File: config.mk
export PLATFORM = ihp-sg13g2
export DESIGN_NAME = seq_mult_param
export DESIGN_NICKNAME = d
export VERILOG_FILES = /design/src/rtl/seq_mult_param.sv
export SDC_FILE = /design/constraint.sdc
export NUM_CORES = 1
export LEC_CHECK = 0
export ABC_CLOCK_PERIOD_IN_PS = 2240
export BUFFER_PORTS_ARGS = -buffer_cell sg13g2_buf_2
export CORE_MARGIN = 25
export CORE_UTILIZATION = 26
export DETAILED_ROUTE_END_ITERATION = 16
export PLACE_DENSITY = 0.44
export SYNTH_ARGS = -nofsm -noshare
export SYNTH_HDL_FRONTEND = slang
export SYNTH_SLANG_ARGS = --single-unit
File: constraint.sdc
create_clock -name clk -period 2.24 [get_ports clk]
set_input_delay 0.448 -clock clk [delete_from_list [all_inputs] [get_ports clk]]
set_output_delay 0.448 -clock clk [all_outputs]
set_load 0.02 [all_outputs]
File: src/rtl/seq_mult_param.sv
// Parametrised shift-add multiplier: one multiplier bit per clock, signed/unsigned per operation.
// Define MULT_EARLY_TERM_EN to stop as soon as the remaining multiplier bits are all zero.
module seq_mult_param #(
    parameter int WIDTH = 8
) (
    input  logic                 clk,
    input  logic                 rst_b,
    input  logic                 start,
    input  logic                 signed_mode,
    input  logic [WIDTH-1:0]     multiplicand,
    input  logic [WIDTH-1:0]     multiplier,
    output logic [2*WIDTH-1:0]   product,
    output logic                 rdy,
    output logic                 done
);
    localparam int CNT_W = $clog2(WIDTH + 1);
    localparam logic [WIDTH-1:0]   ONE_W  = {{(WIDTH-1){1'b0}}, 1'b1};
    localparam logic [2*WIDTH-1:0] ONE_2W = {{(2*WIDTH-1){1'b0}}, 1'b1};

    typedef enum logic [1:0] {
        S_IDLE,
        S_RUN,
        S_FIX
    } state_t;

    state_t               state_reg;
    logic [2*WIDTH-1:0]   mc_reg;
    logic [2*WIDTH-1:0]   acc_reg;
    logic [WIDTH-1:0]     mq_reg;
    logic [CNT_W-1:0]     cnt_reg;
    logic                 sign_neg_reg;

    logic [WIDTH-1:0]     x_mag;
    logic [WIDTH-1:0]     y_mag;
    logic [WIDTH-1:0]     mq_next;
    logic                 run_last;
    logic                 skip_run;

    // The most negative value maps to 2^(W-1), which still fits as an unsigned W-bit magnitude.
    assign x_mag   = (signed_mode && multiplicand[WIDTH-1]) ? (~multiplicand + ONE_W) : multiplicand;
    assign y_mag   = (signed_mode && multiplier[WIDTH-1])   ? (~multiplier + ONE_W)   : multiplier;
    assign mq_next = mq_reg >> 1;

`ifdef MULT_EARLY_TERM_EN
    assign run_last = (cnt_reg == CNT_W'(1)) || (mq_next == '0);
    assign skip_run = (x_mag == '0) || (y_mag == '0);
`else
    assign run_last = (cnt_reg == CNT_W'(1));
    assign skip_run = 1'b0;
`endif

    assign rdy = (state_reg == S_IDLE);

    always_ff @(posedge clk or negedge rst_b) begin
        if (!rst_b) begin
            state_reg    <= S_IDLE;
            mc_reg       <= '0;
            acc_reg      <= '0;
            mq_reg       <= '0;
            cnt_reg      <= '0;
            sign_neg_reg <= 1'b0;
            product      <= '0;
            done         <= 1'b0;
        end else begin
            done <= 1'b0;
            case (state_reg)
                S_IDLE: begin
                    if (start) begin
                        sign_neg_reg <= signed_mode & (multiplicand[WIDTH-1] ^ multiplier[WIDTH-1]);
                        mc_reg       <= {{WIDTH{1'b0}}, x_mag};
                        mq_reg       <= y_mag;
                        acc_reg      <= '0;
                        cnt_reg      <= CNT_W'(WIDTH);
                        state_reg    <= skip_run ? S_FIX : S_RUN;
                    end
                end
                S_RUN: begin
                    if (mq_reg[0]) begin
                        acc_reg <= acc_reg + mc_reg;
                    end
                    mc_reg  <= mc_reg << 1;
                    mq_reg  <= mq_next;
                    cnt_reg <= cnt_reg - CNT_W'(1);
                    if (run_last) begin
                        state_reg <= S_FIX;
                    end
                end
                S_FIX: begin
                    // Negating a zero accumulator yields zero, so no -0 case exists.
                    product   <= sign_neg_reg ? (~acc_reg + ONE_2W) : acc_reg;
                    done      <= 1'b1;
                    state_reg <= S_IDLE;
                end
                default: begin
                    state_reg <= S_IDLE;
                end
            endcase
        end
    end
endmodule

---- Yosys cells after proc, flatten, opt, wreduce, memory -nomap -nowiden ----
Index checks and enable logic that the tools add are counted.
word-level totals
  flip-flop bits (word level) ............. 64
  output and inout bits ................... 18
  logic and storage cells ................. 48
operators by class
  reduce and logical (&&, ||, !) cells .... 8
  mux-type cells .......................... 16
  $add $sub $neg .......................... 5
  bitwise operators ....................... 5
  eq/ne operators ......................... 6
operators by type and width
  cell                     number
  $mux W16                 4
  $pmux W16 S2             2
  $mux W8                  3
  $add A16 B1 Y16 const B  1
  $add A16 B16 Y16         1
  $add A8 B1 Y8 const B    2
  $not A16 Y16             1
  $not A8 Y8               2
  $pmux W8 S2              1
  $pmux W4 S2              1
  $ne A2 B2 Y1 const B     3
  $reduce_and A2 Y1        3
  $eq A4 B1 Y1 const B     1
  $mux W2                  2
  $mux W4                  1
  $pmux W2 S2              1
  $sub A4 B1 Y4 const B    1
  $reduce_and A3 Y1        1
  $eq A2 B1 Y1 const B     1
  $eq A2 B2 Y1 const B     1
  $logic_and A1 B1 Y1      2
  $logic_not A2 Y1         1
  $reduce_bool A2 Y1       1
  $and A1 B1 Y1            1
  2 further kinds          2

---- Longest topological paths before layout ----
Gate-level depths: netlist of run 1.
  depth after elaboration ................. 5
  mapped depth ............................ 11

---- Worst setup path after synthesis of run 1 ----
OpenSTA, ideal clock, no wires.
  path type ............................... reg2reg
  from .................................... register acc_reg[1]
  to ...................................... register acc_reg[13]
  arrival time ............................ 1.556 ns
  path buffers ............................ 1
  setup slack ............................. 0.566 ns
  library setup time ...................... 0.118 ns
  stages on the path, launching flop included .. 12
  path through ............................ dfrbpq_1 buf_16 a22oi_1 or3_2 a221oi_1 a21oi_2 a221oi_1 a21oi_1 nor2_1 xor2_1 and2_1 mux2_1
between the ends
  word-level cells in the longest chain between the ends .. 3
ends and longest elaborated chain
  what                      RTL line  source
  start: declaration        28        logic [2*WIDTH-1:0] acc_reg;
  start signal: assignment  79        acc_reg <= acc_reg + mc_reg;
  $add A16 B16 Y16          79
  $mux W16                  78        if (mq_reg[0]) begin
  $pmux W16 S2              66        case (state_reg)
Every way passes these cells. The select of a mux whose other input is x is not followed.
A chain may end at the register's enable or synchronous reset.

---- Final worst setup path of run 1 ----
Ends and elaborated chain as after synthesis.

==> metrics.cfg, run 1 <==
[critical_path]
worstSetupEndpoint=acc_reg[13]
crit_buf_inv=0
crit_path_end_kind=flop
crit_type=flop to flop
crit_start=acc_reg[1]
path_delay_family=compound AO/OA/AOI/OAI gates
start_kind=flop
crit_path_max_fanout=8
critical_path.slowest_cell=dfrbpq_1
path_cells=a22oi_1, or3_2, a221oi_1, a21oi_2, a221oi_1, a21oi_1, nor2_1, xor2_1, and2_1, mux2_1
required_ps=2410
cp_num_cells=10
r2r_setup_slack_ps=390
critPathMaxStageDelay_ps=260
r2r_end=acc_reg[13]
crit_top_cell=a221oi_1
r2r-start=acc_reg[1]
rr_worst_depth=10
cp.arrival_ps=2020

[logic_synthesis]
yosysTopAreaCell=dfrbpq_1
synth_compound_area_share_pct=17.7
synth_area_mm2=0.00716
synthesis.nets=490
ys_warn_count=1
synth_comb_area_leader=simple AND/OR/NAND/NOR gates
synth-xor-area-share_pct=8.32
synthTopCellsByArea=dfrbpq_1 (44%), o21ai_1 (8.0%), xnor2_1 (5.9%)
synth_cells=470
synth_seq_cells=64
synthSimpleGateAreaFrac_pct=19.0
avgSynthCellArea_um2=15.2
ys_types=36
synth_top_area_share_pct=43.8
ys_seq_area_share_pct=43.8
synthMuxAreaShare_pct=1.78
synthFlopType=dfrbpq_1

[drt]
dr_wl_metal3_mm=6.11
dr_total_vias=3221
ant_nets=0
drtIter0Drc=121
firstDrtPassIters=4
vias_per_cell=6.12
drc=0
wire_per_inst_um=25.3
wirelength_mm=13.3
wl_metal2_mm=7.02
metal4_length_um=159

[clock_network]
cts_tree=done
cts.htree.levels=4
clockBufferDepth=2
clk_latency_ps=290
root_buffer=buf_8
cts_setup_buffers=0
holdBufCountCts=0
cts_buffers=17
cts.sinks=64
clk_pin_slew_worst_paths_ps=30
cts_resized=0

[hold_path]
hold_start=product[6]
hold_class=flop to flop

[die]
die_y_um=216
dieWidth_um=216
core.rowCount=43
tap_cells=0
ioPinCount=38
core_area_mm2=0.0268
start_util_pct=26.7
die_area_mm2=0.0466

[placement]
place_area_mm2=0.00730
numPortBuffers=37
hpwl_mm=10.6
place_congestion=0.498
pre_cts_slack_ps=411

[final_layout]
syn2layout_area_growth_pct=12.5
drive_above_1_share_pct=12.0
layout.area.seq_mm2=0.00314
fin_area_mm2=0.00805
fillers=1804
multi_input_area_mm2=0.00335
final_util_pct=30.0
layout.nets=548
diodes=0

[global_routing]
grt_pass1_vias=3281
track_usage_pct=4.02
antenna_found_initial=0
grt_pass1_wl_mm=21.3
grt_max_degree=17
grt_overflow=0

[sta]
min_period_ps=1850
finalHoldViolCount=0
clock.fmax_mhz=541
fin_setup_tns_ps=0
setup_slack_ps=393
drv_fanout=1
rsz0062_at_grt=no
setup_violations=0
period_share_pct=82.5
worstMarginPinSlew_ps=503
clock-skew-final_ps=3.25
maxSlewHeadroom_pct=79.9
final-max-slew-violation-count=0

[outcome]
violations=fanout limit
status=complete, but fails checks

[power_and_ir_drop]
p_leak_nw=1220
ir_worst_vdd_mv=9.22
power.density_mw_per_mm2=713

[flow_run]
drv_cap=0

[cell type report]
class	instances	area share, %
Timing Repair Buffer	74	7.51
Sequential cell	64	39.0
Multi-Input combinational cell	332	41.6
Clock buffer	17	9.31
Inverter	39	2.64
[worst min path at each step]
stage | to | slack [ps] | depth (start not counted)
finish | product[6] | 280 | 2
global route | product[14] | 300 | 2
CTS | product[6] | 280 | 2
detailed placement | product[6] | 270 | 2
global placement | product[6] | 270 | 2
floorplan | mq_reg[7] | 270 | 2
[per-layer routing]
metal   vias to the layer above  GRT usage (%)  part of all wire (%)
Metal2                     1427           9.89                    53
Metal4                        0         0.0480                   1.2
Metal5                        -              0                     0
Metal1                     1753              -                     -
Metal3                       41           6.49                    46
[report_power, final]
part / internal, W / switching, W
clock: 0.00107 / 0.000399
combinational: 0.000710 / 0.00102
sequential: 0.00223 / 0.000309
[cells in the mapped netlist, types with 7 or more instances]
cell / n
a22oi_1: 34
nand2_1: 51
and2_1: 7
nand3_1: 7
nor2_1: 44
o21ai_1: 63
xor2_1: 12
dfrbpq_1: 64
mux2_1: 7
xnor2_1: 29
a221oi_1: 9
buf_8: 8
nor3_1: 8
a21oi_1: 14
inv_1: 39
or3_1: 7
nor2b_1: 10
nand2b_1: 8
buf_1: 17
[worst register-to-register path: stages (launching register included)]
cell and delay, ps:
dfrbpq_1 260, a22oi_1 140, or3_2 220, a221oi_1 200, a21oi_2 120, a221oi_1 240
a21oi_1 120, nor2_1 80, xor2_1 140, and2_1 110, mux2_1 90
[placed cells by master, fill, tap and decap left out, types with 14 or more instances in the layout]
cell type / n
nand2_1: 51
a21oi_1: 14
a22oi_1: 34
xnor2_1: 29
o21ai_1: 63
buf_16: 16
inv_1: 39
buf_1: 37
buf_2: 37
dfrbpq_1: 64
nor2_1: 44
[through the flow]
stage                     hold slack (ps)  power (W)  cells
after global placement                270    0.00426    509
after detailed placement              275    0.00430    509
after floorplan                       267    0.00394    470
after global routing                  304    0.00610    526
after CTS                             283    0.00578    526
final                                 277    0.00574    526
[cell families after synthesis]
family          after synthesis
xor+xnor                     41
mux                           7
compound gates              125
buf+inv                      74
flops                        64
simple gates                159
No activity file was read; power rests on OpenSTA's default activity.
==> inputs of run 2 (changes only) <==
- ABC_CLOCK_PERIOD_IN_PS: 2240 -> 1900
- clock period: 2.24 -> 1.9 ns (I/O delays scaled with it)
==> run 2 against run 1 <==
Compared with the run above: the run still ends with fanout limit unresolved; die area did not move; clock power rose by 19%; clock-buffer cell count did not move; sequential power rose by 16%; non-clock buffer count rose by 12; largest power group unchanged.
==> metrics.cfg, run 2 (synthesis results as in run 1) <==
[final_layout]
layout.nets=560
syn2layout_area_growth_pct=13.8
fillers=1804
most-common-layout-cells=o21ai_1 (63), dfrbpq_1 (63), nand2_1 (51)
drive_above_1_share_pct=12.3
diodes=0

[critical_path]
crit_path_max_fanout=4
cp.arrival_ps=1900
start_kind=flop
crit_path_end_kind=flop
required_ps=2080
rr_worst_depth=10
crit_type=flop to flop

[clock_network]
cts_tree=done
cts.htree.levels=4
root_buffer=buf_8
holdBufCountCts=0
clk_pin_slew_worst_paths_ps=30
cts.sinks=64
clockBufferDepth=2
clk_latency_ps=290
cts_buffers=17

[sta]
clock.fmax_mhz=582
period_share_pct=90.5
finalHoldViolCount=0
min_period_ps=1720
drv_fanout=1
final-max-slew-violation-count=0
clock-skew-final_ps=5.98
setup_violations=0
fin_setup_tns_ps=0
worstMarginPinSlew_ps=297
setup_slack_ps=181
rsz0062_at_grt=no
maxSlewHeadroom_pct=88.1

[outcome]
violations=fanout limit
status=complete, but fails checks

[placement]
numPortBuffers=37
place_congestion=0.493
pre_cts_slack_ps=105
hpwl_mm=10.6

[drt]
wirelength_mm=13.5
wire_per_inst_um=25.1
ant_nets=0
vias_per_cell=6.07
dr_total_vias=3268
drc=0
firstDrtPassIters=4
drtIter0Drc=143

[die]
ioPinCount=38
die_y_um=216
core_area_mm2=0.0268
start_util_pct=26.7
core.rowCount=43
dieWidth_um=216
die_area_mm2=0.0466
tap_cells=0

[global_routing]
antenna_found_initial=0
grt_overflow=0
grt_max_degree=17
track_usage_pct=4.06
grt_pass1_vias=3348
grt_pass1_wl_mm=21.3

[power_and_ir_drop]
ir_worst_vdd_mv=8.84
p_sw_w=0.00205
p_int_w=0.00474
swShare_pct=30.2
sequentialPowerShare_pct=43.3
p_leak_nw=1210
power.density_mw_per_mm2=835
p_clk_share_pct=25.8
comb_power_share_pct=31.0

[hold_path]
hold_class=flop to flop
worstHoldPathCells=2

[flow_run]
drv_cap=0

run 2: changes by cell type in the layout (fill, tap and decap cells not counted):
cell      delta
buf_1       +10
dfrbpq_2     +1
buf_2        +2
dfrbpq_1     -1
run 2: through the flow:
stage / instance area, µm² / std cells / power, W / hold slack (ps) / util, %
after floorplan: 7160 / 470 / 0.00464 / 267 / -
after global placement: 7370 / 518 / 0.00506 / 271 / 27.5
after detailed placement: 7370 / 518 / 0.00508 / 275 / 27.5
after CTS: 8120 / 535 / 0.00686 / 283 / 30.2
after global routing: 8140 / 538 / 0.00723 / 282 / 30.3
final: 8140 / 538 / 0.00680 / 277 / 30.3
run 2: per-layer routing:
metal   GRT usage, %  wire [µm]  vias to the layer above
Metal1             -          -                     1779
Metal2          9.85       7000                     1443
Metal3          6.71       6270                       46
Metal4             0        207                        0
Metal5             0          0                        -
run 2: path summary, 6_finish.rpt:
check | start | to | slack (ps)
worst max-delay path | acc_reg[1] | acc_reg[13] | 180
worst max register to register | acc_reg[1] | acc_reg[13] | 180
worst min-delay path | product[10] | product[10] | 280
max in group asynchronous | rst_b | mc_reg[3] | 1060
min in group asynchronous | rst_b | acc_reg[14] | 300
worst min register to register | product[10] | product[10] | 280
run 2: layout make-up:
cell class                 count  area [µm²]  share of cell area (%)
multi-input combinational    332        3350                    41.1
sequential                    64        3140                    38.5
clock buffer                  17         749                    9.20
timing repair buffer          86         695                    8.54
inverter                      39         212                    2.61
run 2: timing repair:
action,CTS,global route
endpoints found under the setup margin,0,2
resized for setup,0,1
setup buffers,0,3
run 2: power by group through the flow:
stage / Combinational, W / Sequential [W] / Clock (W)
finish: 0.00211 / 0.00294 / 0.00175
global route: 0.00238 / 0.00302 / 0.00184
CTS: 0.00212 / 0.00295 / 0.00179
detailed placement: 0.00212 / 0.00296 / 0
global placement: 0.00211 / 0.00295 / 0
floorplan: 0.00174 / 0.00290 / 0
run 2: critical path, stage by stage (launching register included):
cell,delay [ps]
dfrbpq_1,210
a22oi_1,110
or3_2,220
a221oi_1,220
a21oi_2,120
a221oi_1,210
a21oi_1,110
nor2_1,80
xor2_1,130
and2_1,110
mux2_1,90
==> inputs of run 3 (changes only) <==
- ABC_CLOCK_PERIOD_IN_PS: 1900 -> 2200
- clock period: 1.9 -> 2.2 ns (I/O delays scaled with it)
==> run 3 against run 2 <==
Compared with the run above: the flow still finishes with violations (fanout limit); cell area down 1.2%; die area unchanged; flip-flop and latch count unchanged; worst hold slack better by 1.6 ps; final cell count down 2.4%; clock power down 15%; total power down 14%; core utilization down 0.37 points; clock skew down 1.4 ps; clock-buffer cell count unchanged; critical path depth unchanged; largest cell class unchanged; largest power group unchanged.
==> metrics.cfg, run 3 (synthesis results as in run 1) <==
[power_and_ir_drop]
sequentialPowerShare_pct=44.4
ir_worst_vdd_mv=5.91
p_sw_w=0.00174
p_int_w=0.00407
p_leak_nw=1210
swShare_pct=29.9
comb_power_share_pct=29.9
power.density_mw_per_mm2=723
p_clk_share_pct=25.7

[clock_network]
cts_resized=0
clk_pin_slew_worst_paths_ps=30
cts_tree=done
clk_latency_ps=290
cts.sinks=64
cts.htree.levels=4
holdBufCountCts=0
clockBufferDepth=2
cts_setup_buffers=0
root_buffer=buf_8
cts_buffers=17

[drt]
drc=0
drtIter0Drc=184
wirelength_mm=13.5
ant_nets=0
wire_per_inst_um=25.7
dr_total_vias=3204
vias_per_cell=6.10
firstDrtPassIters=4

[flow_run]
drv_cap=0

[final_layout]
drive_above_1_share_pct=12.2
most-common-layout-cells=dfrbpq_1 (64), o21ai_1 (63), nand2_1 (51)
final_util_pct=30.0
syn2layout_area_growth_pct=12.4
mostFrequentLayoutCell=dfrbpq_1
multi_input_area_mm2=0.00335
layout.nets=547
layout.area.seq_mm2=0.00314
fillers=1817
diodes=0

[critical_path]
start_kind=flop
crit_path_end_kind=flop
crit_path_max_fanout=8
crit_type=flop to flop
required_ps=2370
cp.arrival_ps=2010

[die]
core.rowCount=43
die_y_um=216
core_area_mm2=0.0268
dieWidth_um=216
die_area_mm2=0.0466
tap_cells=0
ioPinCount=38
start_util_pct=26.7

[global_routing]
track_usage_pct=4.07
grt_pass1_vias=3281
grt_pass1_wl_mm=21.3
grt_max_degree=17
antenna_found_initial=0
grt_overflow=0

[sta]
clock.fmax_mhz=543
maxSlewHeadroom_pct=83.0
drv_fanout=1
final-max-slew-violation-count=0
setup_violations=0
fin_setup_tns_ps=0
worst_hold_slack_ps=279
clock-skew-final_ps=4.62
min_period_ps=1840
rsz0062_at_grt=no
finalHoldViolCount=0
period_share_pct=83.6
worstMarginPinSlew_ps=426

[outcome]
status=complete, but fails checks
violations=fanout limit

[placement]
place_congestion=0.497
hpwl_mm=10.6
numPortBuffers=37

[hold_path]
hold_class=flop to flop

==> run 3: cell types whose count changed in the layout (fill, tap and decap cells not counted) <==
| cell | before | now |
|---|---|---|
| buf_1 | 47 | 35 |
| dfrbpq_1 | 63 | 64 |
| buf_2 | 39 | 38 |
| dfrbpq_2 | 1 | 0 |
==> run 3: through the flow <==
| step | worst slack (ps) | total power [W] | area [µm²] | cells |
|---|---|---|---|---|
| global placement | 382 | 0.00433 | 7290 | 508 |
| floorplan | 526 | 0.00401 | 7160 | 470 |
| CTS | 350 | 0.00589 | 8040 | 525 |
| finish | 360 | 0.00581 | 8040 | 525 |
| global route | 208 | 0.00620 | 8040 | 525 |
| detailed placement | 361 | 0.00436 | 7290 | 508 |
==> run 3: worst paths after layout <==
| path | from | to | slack [ps] | depth (start not counted) |
|---|---|---|---|---|
| max | acc_reg[1] | acc_reg[13] | 360 | 10 |
| min | product[1] | product[1] | 280 | 2 |
| max reg2reg | acc_reg[1] | acc_reg[13] | 360 | 10 |
| min reg2reg | product[1] | product[1] | 280 | 2 |
| max in group asynchronous | rst_b | mc_reg[9] | 1260 | 4 |
| min in group asynchronous | rst_b | product[15] | 360 | 1 |
==> run 3: power by group through the flow <==
stage	combinational, W	sequential, W	clock, W
after floorplan	0.00150	0.00251	0
after global placement	0.00174	0.00259	0
after detailed placement	0.00175	0.00261	0
after CTS	0.00176	0.00260	0.00153
after global routing	0.00197	0.00265	0.00158
final	0.00174	0.00258	0.00149
==> run 3: layer usage <==
layer / up-vias / routed length (µm) / track usage, %
Metal4: 0 / 249 / 0
Metal5: - / 0 / 0
Metal3: 31 / 6100 / 6.55
Metal2: 1420 / 7120 / 10.1
Metal1: 1753 / - / -
==> run 3: area by class of cell <==
class / instances / share of cell area, %
multi-input cells: 332 / 41.6
flip-flops and latches: 64 / 39.0
clock buffers: 17 / 9.32
repair buffers: 73 / 7.44
inverters: 39 / 2.64
==> run 3: critical path, stage by stage (launching register included) <==
cell	delay [ps]
dfrbpq_1	260
a22oi_1	150
or3_2	220
a221oi_1	200
a21oi_2	120
a221oi_1	240
a21oi_1	120
nor2_1	90
xor2_1	130
and2_1	110
mux2_1	90
